$ cat config.mk
export PLATFORM = ihp-sg13g2
export DESIGN_NAME = sum_accumulator
export DESIGN_NICKNAME = d
export VERILOG_FILES = /design/src/rtl/sum_accumulator.sv
export SDC_FILE = /design/constraint.sdc
export NUM_CORES = 1
export LEC_CHECK = 0
export BUFFER_PORTS_ARGS = -buffer_cell sg13g2_buf_4
export CAP_MARGIN = 20
export CORE_MARGIN = 17
export CORE_UTILIZATION = 45
export DETAILED_ROUTE_END_ITERATION = 6
export HOLD_SLACK_MARGIN = 0.1
export PLACE_DENSITY = 0.66
export SETUP_SLACK_MARGIN = 0.1
export SYNTH_ARGS = -nofsm -noshare
export SYNTH_HDL_FRONTEND = slang
export SYNTH_SLANG_ARGS = --single-unit
$ cat constraint.sdc
create_clock -name clk -period 1.2 [get_ports clk]
set_clock_uncertainty 0.05 [all_clocks]
set_input_delay 0 -clock clk [delete_from_list [all_inputs] [get_ports clk]]
set_output_delay 0 -clock clk [all_outputs]
set_load 0.05 [all_outputs]
$ cat src/rtl/sum_accumulator.sv
// Block accumulator behind adder_4bit: sums N_SAMPLES unsigned samples into a
// saturating register and offers the block total through a valid/ready handshake.
module sum_accumulator #(
  parameter int SUM_W     = 5,
  parameter int ACC_W     = 8,
  parameter int N_SAMPLES = 4,
  localparam int CNT_W    = $clog2(N_SAMPLES + 1)
) (
  input  logic             clk,
  input  logic             rst_n,
  input  logic             clear,
  input  logic             in_valid,
  output logic             in_ready,
  input  logic [SUM_W-1:0] in_sum,
  output logic             out_valid,
  input  logic             out_ready,
  output logic [ACC_W-1:0] out_total,
  output logic             out_overflow,
  output logic [CNT_W-1:0] out_count
);

  typedef enum logic {
    ACCUM = 1'b0,
    HOLD  = 1'b1
  } state_t;

  localparam logic [CNT_W-1:0] LAST_CNT = CNT_W'(N_SAMPLES);
  localparam logic [CNT_W-1:0] CNT_ONE  = CNT_W'(1);

  state_t           state, state_nxt;
  logic [ACC_W-1:0] acc, acc_nxt;
  logic             ovf, ovf_nxt;
  logic [CNT_W-1:0] cnt, cnt_nxt;
  logic [ACC_W:0]   sum_ext;
  logic             accept;
  logic             drain;

  // Adds one sample at ACC_W+1 bits; the carry bit is the saturation flag.
  function automatic logic [ACC_W:0] sat_add(input logic [ACC_W-1:0] a,
                                             input logic [SUM_W-1:0] x);
    logic [ACC_W:0] s;
    s = {1'b0, a} + {{(ACC_W + 1 - SUM_W){1'b0}}, x};
    if (s[ACC_W]) begin
      sat_add = {1'b1, {ACC_W{1'b1}}};
    end else begin
      sat_add = s;
    end
  endfunction

  assign accept  = (state == ACCUM) && in_valid;
  assign drain   = (state == HOLD) && out_ready;
  assign sum_ext = sat_add(acc, in_sum);

  always_comb begin
    state_nxt = state;
    acc_nxt   = acc;
    ovf_nxt   = ovf;
    cnt_nxt   = cnt;
    if (clear) begin
      state_nxt = ACCUM;
      acc_nxt   = '0;
      ovf_nxt   = 1'b0;
      cnt_nxt   = '0;
    end else begin
      case (state)
        ACCUM: begin
          if (accept) begin
            acc_nxt = sum_ext[ACC_W-1:0];
            ovf_nxt = ovf | sum_ext[ACC_W];
            cnt_nxt = cnt + CNT_ONE;
            if (cnt + CNT_ONE == LAST_CNT) begin
              state_nxt = HOLD;
            end
          end
        end
        HOLD: begin
          if (drain) begin
            state_nxt = ACCUM;
            acc_nxt   = '0;
            ovf_nxt   = 1'b0;
            cnt_nxt   = '0;
          end
        end
        default: begin
          state_nxt = ACCUM;
        end
      endcase
    end
  end

  // Every register returns to zero on reset so a pending block is discarded.
  always_ff @(posedge clk or negedge rst_n) begin
    if (!rst_n) begin
      state <= ACCUM;
      acc   <= '0;
      ovf   <= 1'b0;
      cnt   <= '0;
    end else begin
      state <= state_nxt;
      acc   <= acc_nxt;
      ovf   <= ovf_nxt;
      cnt   <= cnt_nxt;
    end
  end

  assign in_ready     = (state == ACCUM);
  assign out_valid    = (state == HOLD);
  assign out_total    = acc;
  assign out_overflow = ovf;
  assign out_count    = cnt;

endmodule

# After elaboration in Yosys (flattened, before gate mapping)
# Index checks and enable logic that the tools add are counted.
# totals
register_bits,13
latch_bits,0
ram_bits,0
rom_bits,0
input_bits,10
out_inout_bits,14
word_cells,32
mem_count,0
# op_classes
add_sub_neg,2
n_mul,0
div_mod_pow,0
n_lt_le_gt_ge,0
eq_ne,3
n_shift,0
n_mux,18
bitwise_logic,2
n_reduce_logical,3
# op_table
op,count
$mux W8,3
$pmux W8 S2,1
$add A8 B5 Y9,1
$mux W3,3
$mux W9,1
$mux W1,7
$ne A3 B2 Y1 const B,2
$pmux W3 S2,1
$pmux W1 S2,2
$add A3 B1 Y3 const B,1
$eq A3 B3 Y1 const B,1
$logic_and A1 B1 Y1,2
$reduce_and A2 Y1,1
$not A1 Y1,1
$or A1 B1 Y1,1

# Longest topological paths before layout
# Gate-level depths: netlist of run 1.
# logic_depth
word_depth,6
mapped_depth,6
ltp_nobuf,5

# Worst setup path after synthesis of run 1
# Ideal clock, no wire load.
# synth_path
path_kind,register to register
from,"register state, in the netlist out_valid"
to,"register acc[3], in the netlist out_total[3]"
setup_ps,129
arrival_ps,1111
required_time_ps,1021
path_slack_ps,-90
stages_incl_launch_ff,6
path_buffers,0
synth_period_minus_slack_ps,1290
cell_sequence,dfrbpq_1 -> inv_1 -> nor3_1 -> nor3_1 -> nand4_1 -> nand4_1
# synth_via
elab_chain_cells,4
word_cells_on_any_way,8
# synth_lines
item,line,text
start: declaration,30,"state_t state, state_nxt;"
start signal: assignment,99,state <= state_nxt;
$not A1 Y1 *,-,
named net in_ready,13,"output logic in_ready,"
$logic_and A1 B1 Y1,50,assign accept = (state == ACCUM) && in_valid;
$ne A3 B2 Y1 (no source line),-,
$reduce_and A2 Y1 (no source line),-,
end signal: assignment,100,acc <= acc_nxt;
end: declaration,31,"logic [ACC_W-1:0] acc, acc_nxt;"
# Mark *: on every way through the listed nets, which the timed path passes. The rest lies on a longest branch.
# A chain may end at the register's enable or synchronous reset.

# Final worst setup path of run 1
# layout_path
from,"register state, in the netlist out_valid"
to,"register acc[5], in the netlist out_total[5]"
# layout_via
elab_chain_cells,4
word_cells_on_any_way,8
# layout_lines
item,line
$not A1 Y1,-
$logic_and A1 B1 Y1,50
$ne A3 B2 Y1 (no source line),-
$reduce_and A2 Y1 (no source line),-
# Parallel ways exist; a longest one is shown, timed or not.

==> run metrics, run 1 <==
share of the synthesized area in the top cell type=a little over a third; count of maximum capacitance violations=0; number of tap cells inserted=0; Avg Vias per Cell=6.15; combinational fraction of design power=33.2%; max-fanout violation count=0; Worst-path clk slew=0.07 ns; core area=roughly 3500 µm²; number of nets in the final layout=roughly 190; Fin Hold WS=between 0.08 and 0.09 ns; arrival time reported for the critical path endpoint=1.12 ns; aggregate negative setup slack=0 ns; most frequent cells in the layout=sg13g2_buf_4 (24), sg13g2_buf_1 (17), sg13g2_inv_1 (12), sg13g2_nand2_1 (12), sg13g2_o21ai_1 (11); internal power=0.877 mW; GRT Util Overall=just under 6%; power share of the clock group=around 11%; hold crit path type=input port to flip-flop; starting density of the core=49.9%; insertion delay of the later-clocked pin in the worst-skew pair=between 0.15 and 0.2 ns; worst supply voltage drop on vdd=0.00730 V; total CTS buffers=3; count of standard-cell rows=15; DRC violations left=0; sequential-to-total area share from yosys stat=around 37%; Max Slew Vio Count=0; Switching Fraction=roughly 30%; input/output buffers=23; final wirelength=3930 µm; antenna violations before repair=0; Period Utilization, post-route=92.7%; commonest non-fill, non-tap cell in the layout=sg13g2_buf_4; ANT cells=0; die height=roughly 96 µm; area growth from synthesis to layout=34.1%; overall via count from detail_route=between 1k and 1.5k; maximum number of pins on one net before global-route repair=9; Critical Path Start Type=flip-flop; number of detailed-route iterations in the first pass=4; die boundary width=slightly below 100 µm; Final Hold Vio Count=0; nets in the synthesized netlist=137; Sw Pwr=0.371 mW; portion of total power attributed to sequential cells=between 50% and 60%; global route total overflow=0; count of boundary I/O pins=24; synthesized cell area=1740 µm²; average cell area after synthesis=about 14 µm²; post-route ant nets=0; fraction of layout cells with a size suffix above 1=between 20% and 30%; cell count after synthesis=between 100 and 150; Tightest Pin Transition=between 0.2 and 0.25 ns; CTS max path bufs=2; global-route wire length before repair=a little over 6000 µm; average routed wire per standard cell=~22 µm; library cell occupying the most area in the post-synthesis netlist=sg13g2_dfrbpq_1; result of the run=finished clean; via count of the first global-routing pass=997; routability congestion estimate from global placement=0.475; total number of yosys warnings=1; area of the die=slightly above 9000 µm²; min cycle time layout=approximately 1.1 ns; Pwr Total=1.25 mW; number of distinct library cells after synthesis=26; maximum fanout count along the critical path=7; leakage dissipation=roughly 85 nW; Worst slew margin=91.9%; maximum clock rate=0.899 GHz; drt first-iter violations=53; number of hold buffers added after cts=5; Final setup violation count=0; #FFs+latches synth=13; sort of element at the end of the critical path=flip-flop; detailed placer's ending HPWL=slightly above 3000 µm; count of clock tree sinks=13; Setup CP Type=flip-flop to flip-flop; Req. time, crit path=about 1.2 ns; clock tree from TritonCTS=done; RSZ-0062 raised after global routing=yes; Clock H-tree levels=1; Root Driver=sg13g2_buf_2; leading cell types by total area after synthesis=sg13g2_dfrbpq_1 (37%), sg13g2_a221oi_1 (6.7%), sg13g2_o21ai_1 (5.7%); power density of the placed cells=535 nW/µm²
routing by layer:
metal	global-route usage (%)	wire, µm
Metal2	16.1	2150
Metal3	8.19	1550
Metal5	0	0
Metal4	0	235
worst paths after layout:
check	slack, ns	start	to	cells after the start
max	0.09	out_valid	out_total[5]	6
min in group asynchronous	0.35	rst_n	out_total[6]	2
max in group asynchronous	0.56	rst_n	out_count[1]	3
max reg2reg	0.09	out_valid	out_total[5]	6
min	0.09	in_valid	out_valid	5
min reg2reg	0.27	out_overflow	out_overflow	2
power by group through the flow:
stage | Clock [mW] | Sequential, mW | Combinational, mW
finish | 0.138 | 0.696 | 0.414
global route | 0.163 | 0.701 | 0.447
floorplan | 0 | 0.769 | 0.167
global placement | 0 | 0.707 | 0.349
detailed placement | 0 | 0.710 | 0.355
CTS | 0.144 | 0.697 | 0.370
layout make-up:
class	count	area, µm²
clock buffers	3	27.2
clock inverters	1	5.44
fillers	190	1150
inverters	12	67.1
multi-input cells	99	1010
flip-flops and latches	13	648
repair buffers	48	572
Yosys cell counts (all sizes together):
cell type	n
mux2	1
a21o	3
nand3b	3
o21ai	11
nand2b	3
a221oi	8
buf	3
dfrbpq	13
nand3	7
inv	12
a21oi	8
a22oi	3
nor3	5
nor2b	3
nand4	4
and2	3
or3	2
nor2	13
xor2	1
or2	2
and3	3
xnor2	4
nand2	12
state kept, by name (all words and copies together), names as in the netlist:
name,count
out_count,3
out_overflow,1
out_total,8
out_valid,1
stage by stage:
| step | util [%] | area [µm²] | instances | setup slack, ns |
|---|---|---|---|---|
| floorplan | - | 1750 | 127 | 0.0588 |
| global placement | 60.2 | 2100 | 154 | 0.118 |
| detailed placement | 60.2 | 2100 | 154 | 0.0742 |
| CTS | 63.9 | 2230 | 164 | 0.0998 |
| global route | 66.9 | 2330 | 176 | 0.00619 |
| finish | 66.9 | 2330 | 176 | 0.0871 |
cells by family after synthesis:
family,Yosys count,synth area share [%]
and+or+nand+nor,60,30.8
DFF,13,36.6
xor gates and xnor gates,5,4.18
buffers and inverters,15,6.05
AOI/OAI and AO/OA,33,21.3
muxes,1,1.04
worst max-delay path: stages, from the launching register on:
cell and delay [ns]:
sg13g2_dfrbpq_2 0.23, sg13g2_nand2b_1 0.13, sg13g2_buf_1 0.12, sg13g2_a22oi_1 0.13, sg13g2_nand2_1 0.09, sg13g2_a221oi_1 0.19
sg13g2_nor3_1 0.06
repair_timing:
item,in CTS,in global routing
hold endpoints to repair,12,1
pin swaps,2,10
setup endpoints to repair,8,8
setup buffers,1,12
resized for setup,2,4
Note: power is estimated with default switching activity, not from simulation.
==> run 2, diff against run 1 <==
--- a/config.mk
+++ b/config.mk
@@ -7,11 +7,12 @@
 export LEC_CHECK = 0
 export BUFFER_PORTS_ARGS = -buffer_cell sg13g2_buf_4
 export CAP_MARGIN = 20
-export CORE_MARGIN = 17
+export CELL_PAD_IN_SITES_DETAIL_PLACEMENT = 0
+export CELL_PAD_IN_SITES_GLOBAL_PLACEMENT = 1
 export CORE_UTILIZATION = 45
 export DETAILED_ROUTE_END_ITERATION = 6
 export HOLD_SLACK_MARGIN = 0.1
-export PLACE_DENSITY = 0.66
+export PLACE_DENSITY = 0.84
 export SETUP_SLACK_MARGIN = 0.1
 export SYNTH_ARGS = -nofsm -noshare
 export SYNTH_HDL_FRONTEND = slang
==> constraint.sdc (replaced) <==
create_clock -name clk -period 1.3 [get_ports clk]
set_clock_uncertainty 0.05 [all_clocks]
set_input_delay 0 -clock clk [delete_from_list [all_inputs] [get_ports clk]]
set_output_delay 0 -clock clk [all_outputs]
set_load 0.05 [all_outputs]
==> run metrics, run 2 (synthesis gave the netlist of run 1 again) <==
Max Slew Vio Count=0; combinational fraction of design power=32.3%; hold path depth=4; power share of the clock group=12.0%; pre-CTS setup slack=0.176 ns; FF-to-FF path depth=5; RSZ-0062 raised after global routing=no; max-fanout violation count=0; Root Driver=sg13g2_buf_2; Avg Vias per Cell=6.25; insertion delay of the later-clocked pin in the worst-skew pair=between 0.15 and 0.2 ns; internal power=about 0.8 mW; CTS max path bufs=2; starting density of the core=about 47%; arrival time reported for the critical path endpoint=1.13 ns; final wirelength=roughly 3800 µm; aggregate negative setup slack=0 ns; input/output buffers=23; number of flip-flops in the largest register=8; min cycle time layout=around 1.1 ns; least setup slack across all paths after layout=approximately 0.18 ns; DRC violations left=0; area growth from synthesis to layout=32.4%; Sw Pwr=about 0.34 mW; maximum clock rate=~0.9 GHz; Tightest Pin Transition=around 0.23 ns; result of the run=finished clean; Worst slew margin=91.0%; Final Hold Vio Count=0; count of standard-cell rows=16; Req. time, crit path=roughly 1.3 ns; maximum fanout count along the critical path=7; core occupancy in the finished layout=between 60% and 70%; fraction of layout cells with a size suffix above 1=around a quarter; global route total overflow=0; ANT cells=0; post-route ant nets=0; antenna violations before repair=0; Switching Fraction=between 20% and 30%; drt first-iter violations=between 90 and 100; area of the die=~9400 µm²; Clock H-tree levels=1; most frequent cells in the layout=sg13g2_buf_4 (23), sg13g2_inv_1 (12), sg13g2_nor2_1 (12), sg13g2_nand2_1 (12), sg13g2_o21ai_1 (11); overall via count from detail_route=approximately 1.1k; GRT Util Overall=5.97%; commonest non-fill, non-tap cell in the layout=sg13g2_buf_4; total CTS buffers=3; Worst-path clk slew=0.08 ns; number of filler cells placed in the layout=roughly 200; number of nets in the final layout=approximately 180; Critical Path Start Type=flip-flop; sort of element at the end of the critical path=flip-flop; maximum number of pins on one net before global-route repair=9; hold crit path type=input port to flip-flop; Pwr Total=1.14 mW; detailed placer's ending HPWL=2830 µm; number of detailed-route iterations in the first pass=4; number of tap cells inserted=0; global-route wire length before repair=6200 µm; Setup CP Type=flip-flop to flip-flop; power density of the placed cells=494 nW/µm²; Period Utilization, post-route=a little under nine tenths; average routed wire per standard cell=roughly 22 µm; sequential cell area=between 600 and 700 µm²; worst supply voltage drop on vdd=around 0.0047 V; count of boundary I/O pins=24; area occupied by multi-input gates=around 1000 µm²; die height=97.2 µm; leakage dissipation=approximately 100 nW; routability congestion estimate from global placement=0.491; die boundary width=97.2 µm; count of clock tree sinks=13; Final setup violation count=0; Fin Hold WS=approximately 0.13 ns; portion of total power attributed to sequential cells=a little under three fifths; core area=3720 µm²; via count of the first global-routing pass=~1.0k; count of maximum capacitance violations=0; clock tree from TritonCTS=done
[run 2: cell count changes in the layout (fill, tap and decap cells not counted), sizes merged]
cell	previous run	this run
buf	46	39
dlygate4sd3	5	7
[run 2: critical path, stage by stage (launching register included)]
cell and delay (ns):
sg13g2_dfrbpq_2 0.24, sg13g2_nand2b_2 0.16, sg13g2_or2_1 0.21, sg13g2_or3_1 0.17, sg13g2_mux2_1 0.12, sg13g2_nand4_1 0.05
[run 2: power groups by stage]
stage | Clock, mW | Sequential, mW | Combinational (mW)
finish | 0.136 | 0.634 | 0.367
global route | 0.155 | 0.639 | 0.402
CTS | 0.140 | 0.641 | 0.336
detailed placement | 0 | 0.653 | 0.323
global placement | 0 | 0.650 | 0.321
floorplan | 0 | 0.708 | 0.155
[run 2: layout make-up]
type	count	share of cell area [%]
multi-input cells	99	43.7
clock buffers	3	1.18
repair buffers	43	23.8
clock inverters	1	0.237
inverters	12	2.92
flip-flops and latches	13	28.2
[run 2: path summary, 6_finish.rpt]
check	from	endpoint	slack, ns
worst max-delay path	out_valid	out_total[3]	0.18
worst min-delay path	in_sum[1]	out_total[1]	0.13
worst max register to register	out_valid	out_total[3]	0.18
worst min register to register	out_overflow	out_overflow	0.28
max in group asynchronous	rst_n	out_total[7]	0.57
min in group asynchronous	rst_n	out_total[2]	0.34
[run 2: per-layer routing]
metal / vias to the layer above / GRT usage (%) / wire (µm)
Metal5: - / 0 / 13
Metal4: 2 / 0.159 / 155
Metal3: 32 / 9.37 / 1680
Metal2: 485 / 15.2 / 2000
Metal1: 550 / - / -
[run 2: repair_timing]
action / CTS / global route
setup endpoints to repair: 0 / 8
hold buffers: 7 / 0
gates resized for setup: 0 / 6
setup buffers: 0 / 7
hold endpoints to repair: 14 / 0
[run 2: per-stage QoR]
| stage | instances | cell area, µm² |
|---|---|---|
| 2_1_floorplan | 127 | 1750 |
| 3_3_place_gp | 153 | 2090 |
| 3_5_place_dp | 153 | 2090 |
| 4_1_cts | 164 | 2230 |
| 5_1_grt | 171 | 2300 |
| 6_report | 171 | 2300 |
==> run 3, diff against run 2 <==
--- a/config.mk
+++ b/config.mk
@@ -9,10 +9,10 @@
 export CAP_MARGIN = 20
 export CELL_PAD_IN_SITES_DETAIL_PLACEMENT = 0
 export CELL_PAD_IN_SITES_GLOBAL_PLACEMENT = 1
-export CORE_UTILIZATION = 45
+export CORE_UTILIZATION = 37
 export DETAILED_ROUTE_END_ITERATION = 6
 export HOLD_SLACK_MARGIN = 0.1
-export PLACE_DENSITY = 0.84
+export PLACE_DENSITY = 0.74
 export SETUP_SLACK_MARGIN = 0.1
 export SYNTH_ARGS = -nofsm -noshare
 export SYNTH_HDL_FRONTEND = slang
==> constraint.sdc (replaced) <==
create_clock -name clk -period 1 [get_ports clk]
set_clock_uncertainty 0.05 [all_clocks]
set_input_delay 0 -clock clk [delete_from_list [all_inputs] [get_ports clk]]
set_output_delay 0 -clock clk [all_outputs]
set_load 0.05 [all_outputs]
==> run metrics, run 3 (synthesis gave the netlist of run 1 again) <==
Tightest Pin Transition=between 0.2 and 0.25 ns; maximum number of pins on one net before global-route repair=8; cell type of the slowest stage on the worst timing path=sg13g2_dfrbpq_2; Inst Count DP=between 150 and 200; post-route ant nets=0; DRC violations left=0; final wirelength=~4500 µm; max-fanout violation count=0; fraction of layout cells with a size suffix above 1=28.4%; die boundary width=a little over 100 µm; antenna violations before repair=0; number of filler cells placed in the layout=248; Worst R2R Setup Slack=-0.13 ns; endpoint of the worst hold-timing path=out_total[7]; overall via count from detail_route=1194; global-route wire length before repair=7000 µm; area growth from synthesis to layout=49.5%; Worst-path clk slew=around 0.080 ns; core area=4380 µm²; CTS max path bufs=2; total CTS buffers=3; starting density of the core=between 30% and 40%; hold crit path type=input port to flip-flop; RSZ-0062 raised after global routing=yes; aggregate negative setup slack=-0.770 ns; sequential cell area=roughly 650 µm²; count of standard-cell rows=17; worst supply voltage drop on vdd=~0.0055 V; Period Utilization, post-route=113%; arrival time reported for the critical path endpoint=about 1.1 ns; number of tap cells inserted=0; input/output buffers=23; least setup slack across all paths after layout=-0.126 ns; count of boundary I/O pins=24; power density of the placed cells=between 500 and 600 nW/µm²; count of clock tree sinks=13; most frequent cells in the layout=sg13g2_buf_1 (31), sg13g2_buf_4 (24), sg13g2_buf_2 (13); pre-CTS setup slack=-0.0720 ns; maximum fanout count along the critical path=4; area of the die=between 10000 and 15000 µm²; Hold Crit Start=in_valid; Avg Vias per Cell=between 5 and 6; number of nets in the final layout=about 210; count of maximum capacitance violations=0; Clock H-tree levels=1; Req. time, crit path=roughly 1.0 ns; peak per-stage delay on the critical path=roughly 0.22 ns; GRT Util Overall=5.80%; via count of the first global-routing pass=1213; commonest non-fill, non-tap cell in the layout=sg13g2_buf_1; Critical Path Start Type=flip-flop; number of flip-flops in the largest register=8; ANT cells=0; area occupied by multi-input gates=a little over 1000 µm²; worst flop-to-flop path endpoint=out_total[4]; routability congestion estimate from global placement=0.461; clock tree from TritonCTS=done; average routed wire per standard cell=about 22 µm; die height=slightly above 100 µm; non-filler cells, final=201; result of the run=finished, violations left; violated checks=negative setup slack; worst path cell trace=nand3_1 > buf_1 > a221oi_1 > buf_1 > nor2_2 > o21ai_1 > nand4_1; hold path depth=5; maximum clock rate=a little under 0.9 GHz; global route total overflow=0; number of hold buffers added after cts=5; Setup CP Type=flip-flop to flip-flop; detailed placer's ending HPWL=between 3000 and 4000 µm; drt first-iter violations=73; cell occurring most often along the worst timing path=sg13g2_buf_1; Max Slew Vio Count=0; Worst slew margin=between 90% and 100%; FF-to-FF path depth=7; insertion delay of the later-clocked pin in the worst-skew pair=between 0.15 and 0.2 ns; leakage dissipation=approximately 130 nW; min cycle time layout=~1.1 ns; Root Driver=sg13g2_buf_2; Final setup violation count=10; sort of element at the end of the critical path=flip-flop; reg-to-reg startpoint=out_total[1]; number of detailed-route iterations in the first pass=4; Final Hold Vio Count=0
## run 3: changes by cell type in the layout (fill, tap and decap cells not counted), sizes merged
cell / before / now
buf: 39 / 71
dlygate4sd3: 7 / 5
## run 3: power by group
group / internal [mW] / switching, mW
clock network: 0.0636 / 0.114
logic: 0.250 / 0.308
registers: 0.775 / 0.0459
## run 3: worst max-delay path by stage
stage	startpoint	end	slack (ns)
floorplan	out_total[3]	out_total[3]	-0.14
global placement	out_total[0]	out_total[3]	-0.08
detailed placement	out_total[3]	out_total[4]	-0.07
CTS	out_total[3]	out_total[5]	-0.06
global route	out_total[3]	out_total[2]	-0.18
finish	out_total[1]	out_total[4]	-0.13
## run 3: final cells by class
class | instances | area share [%]
multi-input cells | 99 | 39.8
repair buffers | 73 | 31.4
flip-flops and latches | 13 | 24.9
inverters | 12 | 2.58
clock buffers | 3 | 1.05
clock inverters | 1 | 0.209
## run 3: timing repair
item / in CTS / in global routing
endpoints found under the setup margin: 11 / 11
gates resized for setup: 6 / 9
pin swaps: 10 / 12
endpoints found under the hold margin: 11 / 1
setup buffers: 6 / 7
## run 3: layer usage
layer / global-route usage, % / wire length (µm) / vias to the layer above
Metal1: - / - / 617
Metal2: 14.3 / 2330 / 537
Metal3: 9.26 / 1960 / 40
Metal4: 0.319 / 168 / 0
Metal5: 0 / 0 / -
## run 3: metrics by stage
stage          power, mW  area (µm²)  utilization (%)  hold WS (ns)
6_report            1.56        2600             59.3        0.0720
5_1_grt             1.64        2600             59.3        0.0705
4_1_cts             1.53        2500             57.2        0.0343
3_5_place_dp        1.33        2300             52.6         0.103
3_3_place_gp        1.32        2300             52.6        0.0996
2_1_floorplan       1.13        1770                -       0.00278
## run 3: worst max-delay path: cells and delay by family, from the launching register on
family,cells,cell delay [ns]
and+or+nand+nor,3,0.29
AOI/OAI and AO/OA,2,0.23
DFF,1,0.22
buffers and inverters,2,0.22
